Note: the PDK is modified. The flow below ran on ASAP7 with modified .lib files, in which the cells' delays, pin capacitances and power were randomly rescaled. The results are therefore not those of the original ASAP7. The other PDK files (.lef, .gds, wire RC) are unchanged.

--- src/rtl/stream_demux1to2_if.sv ---
// rtl/stream_demux1to2_if.sv - handshake bundle for the 1-to-2 stream demultiplexer
//
// Purpose: groups the input stream, the destination select and both output
// streams of stream_demux1to2 into one interface.
// Modports:
//   slave  - the demux: consumes i_valid/i_data/i_last/i_sel/i_ready_0/i_ready_1,
//            drives o_ready/o_valid_k/o_data_k/o_last_k
//   master - the environment around the demux (upstream source and both sinks)
interface stream_demux1to2_if #(
  parameter int DATA_WIDTH = 8
);
  logic                  i_valid;
  logic                  o_ready;
  logic [DATA_WIDTH-1:0] i_data;
  logic                  i_last;
  logic                  i_sel;
  logic                  o_valid_0;
  logic                  o_valid_1;
  logic                  i_ready_0;
  logic                  i_ready_1;
  logic [DATA_WIDTH-1:0] o_data_0;
  logic [DATA_WIDTH-1:0] o_data_1;
  logic                  o_last_0;
  logic                  o_last_1;

  modport slave (
    input  i_valid, i_data, i_last, i_sel, i_ready_0, i_ready_1,
    output o_ready, o_valid_0, o_valid_1, o_data_0, o_data_1, o_last_0, o_last_1
  );

  modport master (
    output i_valid, i_data, i_last, i_sel, i_ready_0, i_ready_1,
    input  o_ready, o_valid_0, o_valid_1, o_data_0, o_data_1, o_last_0, o_last_1
  );
endinterface

--- src/rtl/stream_demux1to2.sv ---
// rtl/stream_demux1to2.sv - registered 1-to-2 packet stream demultiplexer
//
// Purpose: routes whole packets from one valid/ready input stream to one of
// two outputs. The destination is taken from i_sel on a packet's first beat
// and locked until its i_last beat. Each output has a one-entry register slot
// (1-cycle latency, full throughput while the downstream is ready).
// Optional feature macro: STREAM_DEMUX_CNT_EN enables the per-output
// completed-packet counters; without it o_cnt_0/o_cnt_1 are tied to 0.
// Ports:
//   i_clk   - clock, rising edge
//   i_rst   - asynchronous active-high reset
//   bus     - stream_demux1to2_if.slave: input stream, i_sel, both output streams
//   o_busy  - high while inside a multi-beat packet
//   o_cnt_0 - packets completed on output 0 (feature only)
//   o_cnt_1 - packets completed on output 1 (feature only)
module stream_demux1to2 #(
  parameter int DATA_WIDTH = 8,
  parameter int CNT_WIDTH  = 16
) (
  input  logic                  i_clk,
  input  logic                  i_rst,
  stream_demux1to2_if.slave     bus,
  output logic                  o_busy,
  output logic [CNT_WIDTH-1:0]  o_cnt_0,
  output logic [CNT_WIDTH-1:0]  o_cnt_1
);

  typedef enum logic {IDLE, IN_PKT} state_t;

  state_t                state_q;
  logic                  route_q;
  logic                  busy_q;
  logic                  valid_0_q, valid_1_q;
  logic                  last_0_q, last_1_q;
  logic [DATA_WIDTH-1:0] data_0_q, data_1_q;

  logic route_eff;
  logic slot_free_0, slot_free_1;
  logic ready;
  logic accept;
  logic load_0, load_1;
  logic drain_0, drain_1;

  // The head beat follows i_sel directly; later beats use the locked route.
  assign route_eff   = (state_q == IN_PKT) ? route_q : bus.i_sel;
  assign slot_free_0 = !valid_0_q || bus.i_ready_0;
  assign slot_free_1 = !valid_1_q || bus.i_ready_1;
  assign ready       = route_eff ? slot_free_1 : slot_free_0;
  assign accept      = bus.i_valid && ready;
  assign load_0      = accept && !route_eff;
  assign load_1      = accept && route_eff;
  assign drain_0     = valid_0_q && bus.i_ready_0;
  assign drain_1     = valid_1_q && bus.i_ready_1;

  always_ff @(posedge i_clk or posedge i_rst) begin
    if (i_rst) begin
      state_q   <= IDLE;
      route_q   <= 1'b0;
      busy_q    <= 1'b0;
      valid_0_q <= 1'b0;
      valid_1_q <= 1'b0;
      last_0_q  <= 1'b0;
      last_1_q  <= 1'b0;
      data_0_q  <= '0;
      data_1_q  <= '0;
    end else begin
      // Slot k only reloads when free, so its data/last stay stable while stalled.
      if (load_0) begin
        valid_0_q <= 1'b1;
        data_0_q  <= bus.i_data;
        last_0_q  <= bus.i_last;
      end else if (drain_0) begin
        valid_0_q <= 1'b0;
      end

      if (load_1) begin
        valid_1_q <= 1'b1;
        data_1_q  <= bus.i_data;
        last_1_q  <= bus.i_last;
      end else if (drain_1) begin
        valid_1_q <= 1'b0;
      end

      case (state_q)
        IDLE: begin
          if (accept && !bus.i_last) begin
            state_q <= IN_PKT;
            route_q <= bus.i_sel;
            busy_q  <= 1'b1;
          end
        end
        IN_PKT: begin
          if (accept && bus.i_last) begin
            state_q <= IDLE;
            busy_q  <= 1'b0;
          end
        end
        default: begin
          state_q <= IDLE;
          busy_q  <= 1'b0;
        end
      endcase
    end
  end

  assign bus.o_ready   = ready;
  assign bus.o_valid_0 = valid_0_q;
  assign bus.o_valid_1 = valid_1_q;
  assign bus.o_data_0  = data_0_q;
  assign bus.o_data_1  = data_1_q;
  assign bus.o_last_0  = last_0_q;
  assign bus.o_last_1  = last_1_q;
  assign o_busy        = busy_q;

`ifdef STREAM_DEMUX_CNT_EN
  logic [CNT_WIDTH-1:0] cnt_0_q, cnt_1_q;

  // A packet counts as complete when its last beat leaves the slot.
  always_ff @(posedge i_clk or posedge i_rst) begin
    if (i_rst) begin
      cnt_0_q <= '0;
      cnt_1_q <= '0;
    end else begin
      if (drain_0 && last_0_q) cnt_0_q <= cnt_0_q + 1'b1;
      if (drain_1 && last_1_q) cnt_1_q <= cnt_1_q + 1'b1;
    end
  end

  assign o_cnt_0 = cnt_0_q;
  assign o_cnt_1 = cnt_1_q;
`else
  assign o_cnt_0 = '0;
  assign o_cnt_1 = '0;
`endif

endmodule

--- src/flat_wrapper.sv ---
// flat-port wrapper written by rule: the top's interface ports become plain ports
module stream_demux1to2_flat 
#(
  parameter int DATA_WIDTH = 8,
  parameter int CNT_WIDTH  = 16
)
  (i_clk, i_rst, o_busy, o_cnt_0, o_cnt_1, bus_i_valid, bus_i_data, bus_i_last, bus_i_sel, bus_i_ready_0, bus_i_ready_1, bus_o_ready, bus_o_valid_0, bus_o_valid_1, bus_o_data_0, bus_o_data_1, bus_o_last_0, bus_o_last_1);
  stream_demux1to2_if #(.DATA_WIDTH(DATA_WIDTH)) bus_i ();
  input  logic i_clk;
  input  logic i_rst;
  output logic o_busy;
  output logic [CNT_WIDTH-1:0] o_cnt_0;
  output logic [CNT_WIDTH-1:0] o_cnt_1;
  input wire logic [$bits(bus_i.i_valid)-1:0] bus_i_valid;
  input wire logic [$bits(bus_i.i_data)-1:0] bus_i_data;
  input wire logic [$bits(bus_i.i_last)-1:0] bus_i_last;
  input wire logic [$bits(bus_i.i_sel)-1:0] bus_i_sel;
  input wire logic [$bits(bus_i.i_ready_0)-1:0] bus_i_ready_0;
  input wire logic [$bits(bus_i.i_ready_1)-1:0] bus_i_ready_1;
  output wire logic [$bits(bus_i.o_ready)-1:0] bus_o_ready;
  output wire logic [$bits(bus_i.o_valid_0)-1:0] bus_o_valid_0;
  output wire logic [$bits(bus_i.o_valid_1)-1:0] bus_o_valid_1;
  output wire logic [$bits(bus_i.o_data_0)-1:0] bus_o_data_0;
  output wire logic [$bits(bus_i.o_data_1)-1:0] bus_o_data_1;
  output wire logic [$bits(bus_i.o_last_0)-1:0] bus_o_last_0;
  output wire logic [$bits(bus_i.o_last_1)-1:0] bus_o_last_1;
  assign bus_i.i_valid = bus_i_valid;
  assign bus_i.i_data = bus_i_data;
  assign bus_i.i_last = bus_i_last;
  assign bus_i.i_sel = bus_i_sel;
  assign bus_i.i_ready_0 = bus_i_ready_0;
  assign bus_i.i_ready_1 = bus_i_ready_1;
  assign bus_o_ready = bus_i.o_ready;
  assign bus_o_valid_0 = bus_i.o_valid_0;
  assign bus_o_valid_1 = bus_i.o_valid_1;
  assign bus_o_data_0 = bus_i.o_data_0;
  assign bus_o_data_1 = bus_i.o_data_1;
  assign bus_o_last_0 = bus_i.o_last_0;
  assign bus_o_last_1 = bus_i.o_last_1;
  stream_demux1to2 #(.DATA_WIDTH(DATA_WIDTH), .CNT_WIDTH(CNT_WIDTH)) u_core (.i_clk(i_clk), .i_rst(i_rst), .bus(bus_i), .o_busy(o_busy), .o_cnt_0(o_cnt_0), .o_cnt_1(o_cnt_1));
endmodule
--- config.mk ---
export PLATFORM = asap7
export DESIGN_NAME = stream_demux1to2_flat
export DESIGN_NICKNAME = d
export VERILOG_FILES = /design/src/rtl/stream_demux1to2_if.sv /design/src/rtl/stream_demux1to2.sv /design/src/flat_wrapper.sv
export SDC_FILE = /design/constraint.sdc
export NUM_CORES = 1
export LEC_CHECK = 0
export BC_NLDM_LIB_FILES = /design/modified/asap7sc7p5t_AO_RVT_FF_nldm_211120.lib /design/modified/asap7sc7p5t_INVBUF_RVT_FF_nldm_220122.lib /design/modified/asap7sc7p5t_OA_RVT_FF_nldm_211120.lib /design/modified/asap7sc7p5t_SIMPLE_RVT_FF_nldm_211120.lib /design/modified/asap7sc7p5t_SEQ_RVT_FF_nldm_220123.lib
export BUFFER_PORTS_ARGS = -buffer_cell BUFx2_ASAP7_75t_R
export CAP_MARGIN = 5
export CORE_MARGIN = 1
export CORE_UTILIZATION = 30
export CORNER = BC
export DETAILED_ROUTE_END_ITERATION = 7
export SYNTH_ARGS = -nofsm -noshare
export SYNTH_HDL_FRONTEND = slang
export SYNTH_SLANG_ARGS = --single-unit
--- constraint.sdc ---
# times in ps, capacitances in fF
create_clock -name i_clk -period 230 [get_ports i_clk]
set_input_delay 0 -clock i_clk [delete_from_list [all_inputs] [get_ports i_clk]]
set_output_delay 0 -clock i_clk [all_outputs]
set_load 1 [all_outputs]
--- asap7_excerpts/config.mk ---
# Excerpt of asap7/config.mk
# The design's config.mk overrides what is set with ?=.
export DONT_USE_CELLS          = *x1p*_ASAP7* *xp*_ASAP7*
export DONT_USE_CELLS          += SDF* ICG*
export MIN_ROUTING_LAYER       ?= M2
export MIN_CLK_ROUTING_LAYER   ?= M4
export MAX_ROUTING_LAYER       ?= M7
--- asap7_excerpts/tech.lef ---
# Excerpt of asap7/lef/asap7_tech_1x_201209.lef
LAYER M2
  TYPE ROUTING ;
  DIRECTION HORIZONTAL ;
  WIDTH 0.018 ;
  PITCH 0.045 0.036 ;
END M2
LAYER M3
  TYPE ROUTING ;
  DIRECTION VERTICAL ;
  PITCH 0.036 ;
  WIDTH 0.018 ;
END M3
LAYER M4
  TYPE ROUTING ;
  DIRECTION HORIZONTAL ;
  PITCH 0.048 ;
  WIDTH 0.024 ;
END M4
LAYER M5
  TYPE ROUTING ;
  DIRECTION VERTICAL ;
  PITCH 0.048 ;
  WIDTH 0.024 ;
END M5
LAYER M6
  TYPE ROUTING ;
  DIRECTION HORIZONTAL ;
  PITCH 0.064 ;
  WIDTH 0.032 ;
END M6
LAYER M7
  TYPE ROUTING ;
  DIRECTION VERTICAL ;
  PITCH 0.064 ;
  WIDTH 0.032 ;
  TYPE ROUTING ;
  DIRECTION VERTICAL ;
END M7
# Excerpt of asap7/lef/asap7sc7p5t_28_R_1x_220121a.lef
SITE asap7sc7p5t
  CLASS CORE ;
  SIZE 0.054 BY 0.270 ;
END asap7sc7p5t
--- asap7_excerpts/setRC.tcl ---
# Excerpt of asap7/setRC.tcl
# kohm/um and fF/um, for estimates until the routed wires are extracted.
set_layer_rc -layer M2 -resistance 4.62311E-02 -capacitance 1.84542E-01
set_layer_rc -layer M3 -resistance 3.63251E-02 -capacitance 1.53955E-01
set_layer_rc -layer M4 -resistance 2.03083E-02 -capacitance 1.89434E-01
set_layer_rc -layer M5 -resistance 1.93005E-02 -capacitance 1.71593E-01
set_layer_rc -layer M6 -resistance 1.18619E-02 -capacitance 1.76146E-01
set_layer_rc -layer M7 -resistance 1.25311E-02 -capacitance 1.47030E-01
set_wire_rc -signal -resistance 3.23151E-02 -capacitance 1.73323E-01
set_wire_rc -clock -resistance 5.13971E-02 -capacitance 1.44549E-01
--- asap7_excerpts/modified/cells.lib ---
/* modified .lib (not the original values) */
/* An excerpt, not the whole library; the values are the modified ones that the flow read. Cells:
   for some kinds of gate, the type with the most total area after synthesis of the first run. It
   also covers part of the worst setup path after synthesis of the first run. Some of that path's
   arcs have their delay table, with only the index points near the path's slews and loads. Where
   several tables fit an arc's edges, the slowest sets its delay; tables that set no delay on this
   path are left out. The other tables are samples, cut to their first index points. All files have
   the units and conditions of the first. Other cells, attributes and tables are omitted. */
/* /design/modified/asap7sc7p5t_AO_RVT_FF_nldm_211120.lib (modified) */
library (asap7sc7p5t_AO_RVT_FF_nldm_211120) {
  delay_model : table_lookup;
  capacitive_load_unit (1,ff);
  leakage_power_unit : "1pW";
  time_unit : "1ps";
  voltage_unit : "1V";
  input_threshold_pct_fall : 50;
  input_threshold_pct_rise : 50;
  nom_voltage : 0.77;
  output_threshold_pct_fall : 50;
  output_threshold_pct_rise : 50;
  slew_lower_threshold_pct_fall : 10;
  slew_lower_threshold_pct_rise : 10;
  slew_upper_threshold_pct_fall : 90;
  slew_upper_threshold_pct_rise : 90;
  lu_table_template (delay_template_7x7_x1) {
    variable_1 : input_net_transition;
    variable_2 : total_output_net_capacitance;
  }
  cell (AO21x1_ASAP7_75t_R) {
    area : 0.08748;
    leakage_power () {
      value : 136.965;
    }
    pin (Y) {
      direction : output;
      function : "(A1 * A2) + (B)";
      timing () {
        related_pin : "A1";
        timing_sense : positive_unate;
        timing_type : combinational;
        cell_rise (delay_template_7x7_x1) {
          index_1 ("5, 10");
          index_2 ("0.72, 1.44, 2.88");
          values ( \
            "13.2899, 15.7416, 20.133", \
            "14.2362, 16.6919, 21.0775" \
          );
        }
      }
    }
    pin (A1) {
      direction : input;
      capacitance : 0.75641;
    }
    pin (A2) {
      direction : input;
      capacitance : 0.773691;
    }
    pin (B) {
      direction : input;
      capacitance : 0.774045;
    }
  }
}
/* /design/modified/asap7sc7p5t_INVBUF_RVT_FF_nldm_220122.lib (modified) */
library (asap7sc7p5t_INVBUF_RVT_FF_nldm_211120) {
  lu_table_template (delay_template_7x7_x1) {
    variable_1 : input_net_transition;
    variable_2 : total_output_net_capacitance;
  }
  power_lut_template (power_template_7x7_x1) {
    variable_1 : input_transition_time;
    variable_2 : total_output_net_capacitance;
  }
  cell (BUFx2_ASAP7_75t_R) {
    area : 0.0729;
    leakage_power () {
      value : 86.9786;
    }
    pin (Y) {
      direction : output;
      function : "A";
      internal_power () {
        related_pin : "A";
        rise_power (power_template_7x7_x1) {
          index_1 ("5, 10, 20");
          index_2 ("1.44, 2.88");
          values ( \
            "0.184752, 0.193183", \
            "0.179222, 0.186563", \
            "0.174526, 0.179655" \
          );
        }
      }
    }
    pin (A) {
      direction : input;
      capacitance : 0.657828;
    }
  }
  cell (BUFx6f_ASAP7_75t_R) {
    area : 0.1458;
    pin (Y) {
      direction : output;
      function : "A";
      timing () {
        related_pin : "A";
        timing_sense : positive_unate;
        timing_type : combinational;
        cell_fall (delay_template_7x7_x1) {
          index_1 ("10, 20, 40");
          index_2 ("5.76, 11.52, 23.04");
          values ( \
            "14.5346, 17.2127, 21.9192", \
            "17.5422, 20.1712, 24.8751", \
            "21.9123, 24.6632, 29.4686" \
          );
        }
      }
    }
    pin (A) {
      direction : input;
      capacitance : 1.5198;
    }
  }
  cell (INVx1_ASAP7_75t_R) {
    area : 0.04374;
    leakage_power () {
      value : 28.7023;
    }
    pin (Y) {
      direction : output;
      function : "!A";
    }
    pin (A) {
      direction : input;
      capacitance : 0.813622;
    }
  }
  cell (INVx2_ASAP7_75t_R) {
    area : 0.05832;
    pin (Y) {
      direction : output;
      function : "!A";
      timing () {
        related_pin : "A";
        timing_sense : negative_unate;
        timing_type : combinational;
        cell_rise (delay_template_7x7_x1) {
          index_1 ("10, 20, 40");
          index_2 ("2.88, 5.76");
          values ( \
            "11.5998, 16.7693", \
            "15.3175, 21.5409", \
            "20.3335, 28.7777" \
          );
        }
      }
    }
    pin (A) {
      direction : input;
      capacitance : 1.57134;
    }
  }
}
/* /design/modified/asap7sc7p5t_OA_RVT_FF_nldm_211120.lib (modified) */
library (asap7sc7p5t_OA_RVT_FF_nldm_211120) {
  lu_table_template (delay_template_7x7_x1) {
    variable_1 : input_net_transition;
    variable_2 : total_output_net_capacitance;
  }
  power_lut_template (power_template_7x7_x1) {
    variable_1 : input_transition_time;
    variable_2 : total_output_net_capacitance;
  }
  cell (OA21x2_ASAP7_75t_R) {
    area : 0.10206;
    leakage_power () {
      value : 142.072;
    }
    pin (Y) {
      direction : output;
      function : "(A1 * B) + (A2 * B)";
      timing () {
        related_pin : "B";
        timing_sense : positive_unate;
        timing_type : combinational;
        when : "(A1 * A2)";
        cell_fall (delay_template_7x7_x1) {
          index_1 ("10, 20");
          index_2 ("1.44, 2.88");
          values ( \
            "18.7998, 21.5371", \
            "22.8663, 25.6532" \
          );
        }
      }
      internal_power () {
        related_pin : "B";
        when : "(!A1 * A2)";
        rise_power (power_template_7x7_x1) {
          index_1 ("5, 10, 20");
          index_2 ("1.44, 2.88, 5.76");
          values ( \
            "0.187935, 0.196632, 0.206324", \
            "0.182828, 0.190948, 0.201155", \
            "0.178712, 0.184522, 0.188102" \
          );
        }
      }
    }
    pin (A1) {
      direction : input;
      capacitance : 0.60599;
    }
    pin (A2) {
      direction : input;
      capacitance : 0.63552;
    }
    pin (B) {
      direction : input;
      capacitance : 0.623595;
    }
  }
}
/* /design/modified/asap7sc7p5t_SIMPLE_RVT_FF_nldm_211120.lib (modified) */
library (asap7sc7p5t_SIMPLE_RVT_FF_nldm_250407) {
  lu_table_template (delay_template_7x7) {
    variable_1 : input_net_transition;
    variable_2 : total_output_net_capacitance;
  }
  cell (AND2x2_ASAP7_75t_R) {
    area : 0.08748;
    cell_leakage_power : 102.356;
    leakage_power () {
      value : 102.356;
    }
    pin (Y) {
      direction : output;
      function : "(A * B)";
      timing () {
        related_pin : "A";
        timing_sense : positive_unate;
        timing_type : combinational;
        cell_rise (delay_template_7x7) {
          index_1 ("5, 10");
          index_2 ("1.44, 2.88");
          values ( \
            "18.1782, 21.2908", \
            "19.3915, 22.5012" \
          );
        }
      }
    }
    pin (A) {
      direction : input;
      capacitance : 0.469387;
    }
    pin (B) {
      direction : input;
      capacitance : 0.478919;
    }
  }
  cell (NAND2x1_ASAP7_75t_R) {
    area : 0.08748;
    cell_leakage_power : 86.8971;
    leakage_power () {
      value : 86.8971;
    }
    pin (Y) {
      direction : output;
      function : "(!A) + (!B)";
      timing () {
        related_pin : "A";
        timing_sense : negative_unate;
        timing_type : combinational;
        cell_rise (delay_template_7x7) {
          index_1 ("5, 10, 20");
          index_2 ("0.72, 1.44, 2.88");
          values ( \
            "13.1834, 16.5872, 23.2038", \
            "15.9698, 19.3939, 26.0556", \
            "20.9003, 24.9745, 31.8988" \
          );
        }
      }
    }
    pin (A) {
      direction : input;
      capacitance : 1.14372;
    }
    pin (B) {
      direction : input;
      capacitance : 1.14538;
    }
  }
  cell (NOR2x2_ASAP7_75t_R) {
    area : 0.1458;
    pin (Y) {
      direction : output;
      function : "(!A * !B)";
      timing () {
        related_pin : "A";
        timing_sense : negative_unate;
        timing_type : combinational;
        cell_fall (delay_template_7x7) {
          index_1 ("20, 40");
          index_2 ("2.88, 5.76, 11.52");
          values ( \
            "15.2334, 19.7588, 27.7822", \
            "19.6659, 25.5378, 35.089" \
          );
        }
      }
    }
    pin (A) {
      direction : input;
      capacitance : 2.06614;
    }
    pin (B) {
      direction : input;
      capacitance : 2.18205;
    }
  }
  cell (NOR3x1_ASAP7_75t_R) {
    area : 0.16038;
    cell_leakage_power : 38.7894;
    leakage_power () {
      value : 38.7894;
    }
    pin (Y) {
      direction : output;
      function : "(!A * !B * !C)";
    }
    pin (A) {
      direction : input;
      capacitance : 1.40653;
    }
    pin (B) {
      direction : input;
      capacitance : 1.36856;
    }
    pin (C) {
      direction : input;
      capacitance : 1.33006;
    }
  }
  cell (OR2x2_ASAP7_75t_R) {
    area : 0.08748;
    cell_leakage_power : 134.567;
    leakage_power () {
      value : 134.567;
    }
    pin (Y) {
      direction : output;
      function : "(A) + (B)";
    }
    pin (A) {
      direction : input;
      capacitance : 0.465036;
    }
    pin (B) {
      direction : input;
      capacitance : 0.463354;
    }
  }
  cell (OR3x2_ASAP7_75t_R) {
    area : 0.10206;
    pin (Y) {
      direction : output;
      function : "(A) + (B) + (C)";
      timing () {
        related_pin : "A";
        timing_sense : positive_unate;
        timing_type : combinational;
        cell_fall (delay_template_7x7) {
          index_1 ("20, 40");
          index_2 ("1.44, 2.88, 5.76, 11.52");
          values ( \
            "47.7161, 52.8875, 61.2922, 75.3963", \
            "57.4682, 62.7379, 71.169, 85.2794" \
          );
        }
      }
    }
    pin (A) {
      direction : input;
      capacitance : 0.530203;
    }
    pin (B) {
      direction : input;
      capacitance : 0.496639;
    }
    pin (C) {
      direction : input;
      capacitance : 0.52116;
    }
  }
  cell (TIEHIx1_ASAP7_75t_R) {
    area : 0.04374;
    cell_leakage_power : 1.45294;
    leakage_power () {
      value : 1.45294;
    }
    pin (H) {
      direction : output;
      function : "1";
    }
  }
}
/* /design/modified/asap7sc7p5t_SEQ_RVT_FF_nldm_220123.lib (modified) */
library (asap7sc7p5t_SEQ_RVT_FF_nldm_220123) {
  lu_table_template (delay_template_7x7) {
    variable_1 : input_net_transition;
    variable_2 : total_output_net_capacitance;
  }
  power_lut_template (passive_power_template_7x1) {
    variable_1 : input_transition_time;
  }
  cell (DFFASRHQNx1_ASAP7_75t_R) {
    area : 0.37908;
    leakage_power () {
      value : 305.074;
    }
    pin (QN) {
      direction : output;
      function : "IQN";
      timing () {
        related_pin : "CLK";
        timing_sense : non_unate;
        timing_type : rising_edge;
        cell_fall (delay_template_7x7) {
          index_1 ("5, 10");
          index_2 ("2.88, 5.76, 11.52");
          values ( \
            "53.7701, 64.8484, 82.7146", \
            "55.5387, 66.6136, 84.4791" \
          );
        }
      }
    }
    pin (CLK) {
      direction : input;
      capacitance : 0.432711;
      internal_power () {
        when : "(!D * !RESETN * !SETN * !QN)";
        rise_power (passive_power_template_7x1) {
          index_1 ("5, 10");
          values ( \
            "0.36126, 0.356033" \
          );
        }
      }
    }
    pin (D) {
      direction : input;
      capacitance : 0.536149;
    }
    pin (RESETN) {
      direction : input;
      capacitance : 0.690502;
    }
    pin (SETN) {
      direction : input;
      capacitance : 1.00144;
    }
    ff (IQN,IQNN) {
      clear : "!SETN";
      clocked_on : "CLK";
      next_state : "!D";
      preset : "!RESETN";
    }
  }
}
Results with the modified .lib:
# Use of the excerpt's cells after synthesis of the first run
# cell n total_area_um2
set synth_cells_by_type {}
lappend synth_cells_by_type {DFFASRHQNx1 23 8.719}
lappend synth_cells_by_type {BUFx2 34 2.479}
lappend synth_cells_by_type {OA21x2 20 2.041}
lappend synth_cells_by_type {OR2x2 17 1.487}
lappend synth_cells_by_type {INVx1 23 1.006}
lappend synth_cells_by_type {NAND2x1 6 0.525}
lappend synth_cells_by_type {AO21x1 4 0.350}
lappend synth_cells_by_type {AND2x2 2 0.175}
lappend synth_cells_by_type {NOR3x1 1 0.160}
lappend synth_cells_by_type {BUFx6f 1 0.146}
lappend synth_cells_by_type {NOR2x2 1 0.146}
lappend synth_cells_by_type {OR3x2 1 0.102}
lappend synth_cells_by_type {INVx2 1 0.058}
lappend synth_cells_by_type {TIEHIx1 1 0.044}
lappend synth_cells_by_type {{other types (11)} 12 1.400}
lappend synth_cells_by_type {{all cells} 147 18.837}

# Worst setup path after synthesis of the first run, arc by arc
# No wires, ideal clock.
dict set report synth_launch {
  kind {reg2reg}
  launch_clk_at_ps 0.0
}
# cell pins edge_in_out input_transition_ps load_fF arc_delay_ps out_arrival_ps
set synth_path_arcs {}
lappend synth_path_arcs {DFFASRHQNx1 {CLK -> QN} {rise -> fall} 0.0 3.43 54.1 54.1}
lappend synth_path_arcs {INVx2 {A -> Y} {fall -> rise} 33.8 4.61 23.4 77.5}
lappend synth_path_arcs {NOR2x2 {A -> Y} {rise -> fall} 29.1 5.33 21.6 99.2}
lappend synth_path_arcs {OR3x2 {A -> Y} {fall -> fall} 25.7 3.83 58.5 157.6}
lappend synth_path_arcs {BUFx6f {A -> Y} {fall -> fall} 29.3 7.85 20.5 178.2}
lappend synth_path_arcs {OR2x2 {B -> Y} {fall -> fall} 10.5 0.62 29.3 207.5}
lappend synth_path_arcs {OA21x2 {B -> Y} {fall -> fall} 10.6 0.53 17.3 224.8}
dict set report synth_capture {
  arrival_time_ps 224.8
  t_required_ps 223.1
  slack_ps -1.7
}

Results with the modified .lib:
==> impl_summary.md, run 1 <==
Global route
Entering global routing, the biggest net connects 24 pins. The wire length of the first global-routing pass is 572 um. The via count of the first global-routing pass came to 1297.

The overall track demand over capacity in global routing is 4.62%. The remaining global-route overflow is 0.

Routing
In the routed layout, each cell is associated on average with a via count of 4.58. The number of DRC violations after detailed-routing iteration 0 is 14. The remaining routing DRC violations is 0. After detailed routing, the average wire length per cell comes to 1.27 um. The wire length reported by the detailed router is 363 um. The number of detailed-route iterations in the first pass is 3.

The total vias in the final route is 1305. The count of nets left with antenna violations once routing finished came out at 0.

Setup path
Of all nets on the critical path, the largest fanout is 5. The kind of end point of the critical path is a flop. Setup slack on the worst reg-to-reg path comes out at 2 ps. The kind of critical path is reg2reg.

The endpoint identified for the worst register-to-register timing path is u_core.bus.o_data_1[1]. The critical path arrival is 260 ps. For this design, the slowest cell found on the critical path is DFFASRHQNx1. In this design, the stage delay of the slowest critical-path cell is 54 ps. The worst register-to-register path begins at u_core.bus.o_valid_1. The required time reported for the critical path endpoint is 262 ps.

The critical path starts at u_core.bus.o_valid_1. The cell class contributing the biggest share of worst-path delay is simple AND/OR/NAND/NOR gates. The number of cells on the worst reg-to-reg path is 6. Traced cell by cell, the critical path runs through OR2x6, NAND2x2, OR3x2, BUFx3, OR2x2, OA21x2. Together, buffers and inverters on the worst path number 1.

The startpoint type of the worst setup path is a flop.

Floorplan
The top-level port count is 69. The die extent in y is 9.92 um. The die span in x is 9.92 um.

The floorplan has 29 rows. The placeable core region is 61.7 um^2. The initial standard-cell utilization of the core is 30.5%. The die covers 98.5 um^2.

Outcome
The flow ran to the end, and the final reports show no timing, DRC or antenna violations.

Timing
Setup repair after global routing could not meet its margin everywhere. The worst clock skew on the final layout is 2.79 ps. The total count of hold-check failures in the final report is 0. The number of pins exceeding their max-slew limit in the final report is 0.

Of the available clock period, the critical path in the final layout requires 99.0%. Across all setup checks in the final design, the least slack found is 2.21 ps. The time the worst path needs with I/O delays and setup is 228 ps.

The headroom to the max-slew limit is 48.1%. Static timing analysis puts the maximum clock frequency at 4390 MHz. For the pin with the worst max-slew slack, the measured transition is 166 ps.

Setup violations remaining at the end of the flow were counted as 0.

Yosys
Sequential elements use 46.3% of the synthesized area. Yosys attributes the largest share of cell area to DFFASRHQNx1 (46%), BUFx2 (13%), OA21x2 (11%). The post-synthesis cell type count is 25. By count the netlist is led by BUFx2 (34), DFFASRHQNx1 (23), INVx1 (23). The commonest register cell after synthesis is DFFASRHQNx1.

The area of the mapped netlist is 18.8 um^2. For this run, the number of Yosys warnings is 1. The top-area cell type share of the netlist area is 46.3%. Among all cell types in the netlist, the one instantiated most often is BUFx2.

For this run, asynchronously set or reset flops after synthesis account for 100%. The number of standard cells after synthesis is 147. The flop and latch count out of synthesis is 23. The average instance area after synthesis is 0.128 um^2. Of all cell types, the one taking the most synthesized area is DFFASRHQNx1.

Flow run
Max-cap violations in this run came to 0.

Hold path
The worst hold path belongs to the class in2async.

Layout
The layout has 371 filler cells. Excluding fillers, the count of instances in the completed layout stands at 285. The number of antenna diodes in the final layout is 0. After routing the design area is 25.1 um^2. The net total in the final layout is 243. The area added between synthesis and finish is 33.3%.

The share of final-layout standard cells stronger than drive strength 1 is 47.6%.

Placement
Routability-driven placement finished with a final weighted congestion of 0.491. After legalization and detailed placement, the total HPWL measured 295 um. In this run, placement finished with an instance count of 267. The number of port buffers is 36. The pre-CTS setup slack is 1.09 ps. In this run the cell area measured after placement is 23.5 um^2.

Pwr
Across the VDD grid, the largest voltage drop is 0.00400 V. The leakage power total is 15.7 nW. The ratio of total power to cell area is 31400 mW/mm^2.

CTS
TritonCTS built the clock tree. Clock tree synthesis inserted a total of 3 buffers. After clock tree synthesis, the clock-pin slew on the worst setup and hold paths is 25 ps.

The maximum buffer depth of the clock tree is 2. For this design, the sink count on the clock tree is 23. Clock latency on the worst-skew pair, taken at its later pin, is 34 ps.

The master cell of the clock root buffer is BUFx2. The CTS H-tree depth is 1.
-- cells in the final DEF (no fill, tap or decap), types with 2 or more instances in the layout --
| master | count |
|---|---|
| OR2x2 | 17 |
| TIEHIx1 | 23 |
| INVx1 | 23 |
| BUFx6f | 2 |
| DFFASRHQNx1 | 23 |
| OR3x1 | 2 |
| NAND2x1 | 6 |
| OA21x2 | 20 |
| AO21x1 | 4 |
| BUFx3 | 15 |
| AND2x2 | 2 |
| BUFx2 | 45 |
| TIELOx1 | 32 |
-- routing by layer --
| metal | global-route usage [%] | wire length, um | vias to the layer above |
|---|---|---|---|
| M1 | - | - | 518 |
| M2 | 9.32 | 130 | 652 |
| M3 | 8.32 | 157 | 91 |
| M4 | 2.48 | 41 | 44 |
| M5 | 2.80 | 33 | 0 |
| M6 | 0 | 0 | 0 |
| M7 | 0 | 0 | - |
-- state kept, by name, indices dropped and copies added (netlist names) --
register and cells:
u_core.bus.o_data_0 8, u_core.bus.o_data_1 8, u_core.bus.o_last_0 1, u_core.bus.o_last_1 1
u_core.bus.o_valid_0 1, u_core.bus.o_valid_1 1, u_core.o_busy 1, u_core.route_q 1
u_core.state_q 1
-- metrics by stage --
stage          utilization (%)  setup TNS [ps]  hold WS, ps  total power [mW]
2_1_floorplan                -               0         2.14             0.598
3_3_place_gp              38.1               0         19.6             0.703
3_5_place_dp              38.1               0         20.5             0.705
4_1_cts                   40.0          -0.720         1.78             0.783
5_1_grt                   40.7           -16.8         1.99             0.823
6_report                  40.7               0         1.48             0.788
-- cell families after synthesis --
group           synth area share [%]
compound gates                  14.9
flops                           46.3
buf+inv                         19.6
simple gates                    18.8
other cells                    0.464
-- area by class of cell --
class	instances	area, um^2	area share, %
tie	55	2.41	9.58
inverter	24	1.06	4.24
sequential	23	8.72	34.7
multi-input combinational	63	6.34	25.3
timing repair buffer	58	4.59	18.3
clock buffer	4	0.292	1.16
tap	58	1.69	6.74
-- power breakdown --
| group | switching, mW | leakage, nW | internal, mW | total (mW) |
|---|---|---|---|---|
| logic | 0.185 | 11.1 | 0.224 | 0.409 |
| clock network | 0.0412 | 0.174 | 0.0191 | 0.0603 |
| registers | 0.0322 | 4.47 | 0.286 | 0.318 |
| total | 0.259 | 15.7 | 0.529 | 0.788 |
-- how the worst max path moves through the flow --
stage               depth (start not counted)  slack [ps]                endpoint
global route                                6          -5             bus_o_ready
CTS                                         6        -0.7             bus_o_ready
global placement                            6           4  u_core.bus.o_data_1[3]
finish                                      6           2  u_core.bus.o_data_1[1]
detailed placement                          6           1  u_core.bus.o_data_1[7]
floorplan                                   6        0.04  u_core.bus.o_data_1[3]
-- repair_timing --
item                                    4_1_cts  5_1_grt
hold buffers                                  5        0
setup buffers                                 4        4
pin swaps                                     2        2
endpoints found under the setup margin        6       10
endpoints found under the hold margin         4        0
cloned                                        0        1
gates resized for setup                       3        0
No activity file was read; power rests on OpenSTA's default activity.
==> run 2: changes to the inputs <==
--- a/config.mk
+++ b/config.mk
@@ -8,10 +8,10 @@
 export BC_NLDM_LIB_FILES = /design/modified/asap7sc7p5t_AO_RVT_FF_nldm_211120.lib /design/modified/asap7sc7p5t_INVBUF_RVT_FF_nldm_220122.lib /design/modified/asap7sc7p5t_OA_RVT_FF_nldm_211120.lib /design/modified/asap7sc7p5t_SIMPLE_RVT_FF_nldm_211120.lib /design/modified/asap7sc7p5t_SEQ_RVT_FF_nldm_220123.lib
 export BUFFER_PORTS_ARGS = -buffer_cell BUFx2_ASAP7_75t_R
 export CAP_MARGIN = 5
-export CORE_MARGIN = 1
-export CORE_UTILIZATION = 30
+export CORE_UTILIZATION = 43
 export CORNER = BC
 export DETAILED_ROUTE_END_ITERATION = 7
+export PLACE_DENSITY = 0.77
 export SYNTH_ARGS = -nofsm -noshare
 export SYNTH_HDL_FRONTEND = slang
 export SYNTH_SLANG_ARGS = --single-unit
Results with the modified .lib:
==> run 2 against run 1 <==
Effect of this change:
- clock power up 0.8%
- first-iteration DRC count down 57%
- clock skew up 0.33 ps
- via count up 4.2%
- total power up 0.69%
- critical path depth down 1
- worst hold slack better by 0.20 ps
- combinational power up 1%
- non-clock buffer count unchanged
- setup slack worse by 1.7 ps
- sequential power about the same
- clock-buffer cell count unchanged
- critical endpoint is now bus_o_ready
==> impl_summary.md, run 2 (same netlist as run 1, synthesis figures left out) <==
Outcome
The flow ran to the end, and the final reports show no timing, DRC or antenna violations.

Pwr
The cell-internal power is 530 uW. Power spread over the standard cell area amounts to 32000 mW/mm^2. Per report_power, the combinational group accounts for 52.2% of the total. The power share of the sequential group is 40.1%. The analysis attributes to cell leakage a power of 15.7 nW. The total design power is 793 uW. In this run switching power makes up 33.1% of total power.

The clock network fraction of total power is 7.7%. The power dissipated by switching net loads is 263 uW. The peak supply drop is 0.00514 V.

Routing
The number of DRC violations after detailed-routing iteration 0 is 6. Using the TritonRoute via totals, the vias-per-cell ratio works out to 4.95. After detailed routing, the average wire length per cell comes to 1.33 um. The number of detailed-route iterations in the first pass is 2. The total vias in the final route is 1360. Once detail routing completed, the nets flagged for antenna violations numbered 0.

The remaining routing DRC violations is 0. The wire length reported by the detailed router is 366 um.

Setup path
The required time reported for the critical path endpoint is 230 ps. The number of cells on the worst reg-to-reg path is 6. The worst setup path is captured at an output pin. The startpoint type of the worst setup path is a flop. Data arrives at the worst endpoint at 229 ps. On the worst path, the slowest cell contributes a delay of 58 ps. The worst register-to-register path has a setup slack of 2 ps. The worst register-to-register path ends at u_core.bus.o_last_1. For this design, the slowest cell found on the critical path is OR3x4. The signal on the critical path passes through INVx2, AND2x4, OR3x4, OA21x2, BUFx3.

The critical path is of the reg2out type. Along the worst path, the maximum fanout reaches 5. The critical register-to-register path startpoint is u_core.bus.o_valid_1.

Global route
Entering global routing, the biggest net connects 24 pins. The M2 usage is 11.5%. Global routing consumed, on the M4 layer, 2.56% of the routing resources. The wire length of the first global-routing pass is 579 um. The overall track demand over capacity in global routing is 6.08%. The M3 capacity usage during global routing is 12.4%. M3 is the most crowded layer. The remaining global-route overflow is 0. The via count of the first global-routing pass is 1342.

Timing
The number of pins exceeding their max-slew limit in the final report is 0. Setup repair after global routing could not meet its margin everywhere. For this run, the top clock speed supported by timing is 4360 MHz. For the pin with the worst max-slew slack, the measured transition is 168 ps. Across the routed clock network, the largest skew measured is 3.12 ps. The worst path uses 99.8% of the clock period. Setup total negative slack on the finished layout was measured at 0 ps. The headroom to the max-slew limit is 47.5%. The total count of hold-check failures in the final report is 0.

The number of setup violations in the final report is 0. Subtracting the final worst setup slack from the clock period gives 229 ps.

Layout
Counting the fill cells in the layout gives 250. The area added between synthesis and finish is 31.7%. The count of cells in the finished layout, fillers not included, comes to 275. The number of antenna diodes is 0.

The utilization after layout is 58.1%. Leaving out fill and tap cells, the most frequent cell in the layout is BUFx2. The post-route netlist has 47.6% of its cells at a drive strength greater than 1. The net total in the final layout is 243. Summing all non-filler instances in the final layout gives an area of 24.8 um^2.

The library cells used most frequently in the layout, excluding fill and tap cells, are BUFx2 (45), TIELOx1 (32), INVx1 (23), DFFASRHQNx1 (23), TIEHIx1 (23).

Flow run
The tool flagged a number of max-cap violations equal to 0.

CTS
The maximum buffer depth of the clock tree is 2. The root buffer cell chosen for the clock tree is BUFx2. CTS built an H-tree with a depth of 1. The clock sink count is 23.

The TritonCTS buffer count is 3. The TritonCTS clock tree is built. The clock slew seen by the registers of the worst setup and hold paths is 26 ps. The clock network latency to the later pin of the worst-skew pair is 34 ps.

Placement
The number of placed instances, taps included, is 256. At the end of routability-driven placement, the weighted congestion stood at 0.507. The HPWL after detailed placement is 280 um. The number of port buffers is 36. The placed standard-cell area is 23.2 um^2.

Floorplan
In this run the count of I/O pins placed on the die edge is 69. The total number of placement rows is 24. In this run the standard cell core region covers 42.7 um^2. The die span in x is 8.62 um.

Once the floorplan was initialized, standard cells occupied 44.1% of the core. The floorplan step defined a die boundary enclosing 74.3 um^2. The die extent in y is 8.62 um.

Hold path
The class of the tightest hold or removal check is in2async.
==> run 2: critical path, delay by kind of cell (launching register included) <==
kind,cells,cell delay (ps)
compound gates,1,22
buf+inv,2,31
simple gates,2,84
flops,1,57
==> run 2: layer usage <==
metal,routed length [um],vias to the layer above
M1,-,518
M3,176,91
M6,0,0
M2,131,704
M5,30,0
M4,28,47
M7,0,-
==> run 2: repair_timing <==
item	in CTS	in global routing
pin swaps	2	3
cloned	0	0
resized for setup	2	0
hold buffers	6	0
setup endpoints to repair	1	12
hold endpoints to repair	5	0
setup buffers	2	7
==> run 2: layout make-up <==
cell class / instances / area, um^2 / share of cell area [%]
Multi-Input combinational cell: 63 / 6.34 / 25.6
Timing Repair Buffer: 58 / 4.59 / 18.5
Inverter: 24 / 1.06 / 4.29
Clock buffer: 4 / 0.292 / 1.18
Tie cell: 55 / 2.41 / 9.69
Sequential cell: 23 / 8.72 / 35.1
Tap cell: 48 / 1.40 / 5.64
==> run 2: stage by stage <==
step,hold WS (ps),worst slack [ps]
CTS,1.52,-0.282
global route,2.23,-5.24
finish,1.68,0.517
detailed placement,19.8,6.04
global placement,20.2,9.30
floorplan,2.14,0.0440
==> run 2: worst max-delay path by stage <==
stage | cells after the start | start | endpoint | slack [ps]
floorplan | 6 | u_core.state_q | u_core.bus.o_data_1[3] | 0.04
global placement | 6 | u_core.bus.o_valid_1 | u_core.bus.o_data_1[4] | 9
detailed placement | 6 | u_core.bus.o_valid_1 | u_core.bus.o_data_1[4] | 6
CTS | 6 | u_core.state_q | bus_o_ready | -0.3
global route | 6 | u_core.state_q | bus_o_ready | -5
finish | 5 | u_core.state_q | bus_o_ready | 0.5
==> run 2: power by group through the flow <==
stage | Clock, mW | Sequential, mW | Combinational, mW
after floorplan | 0 | 0.322 | 0.276
after global placement | 0 | 0.323 | 0.376
after detailed placement | 0 | 0.324 | 0.379
after CTS | 0.0624 | 0.318 | 0.392
after global routing | 0.0658 | 0.322 | 0.436
final | 0.0608 | 0.318 | 0.414
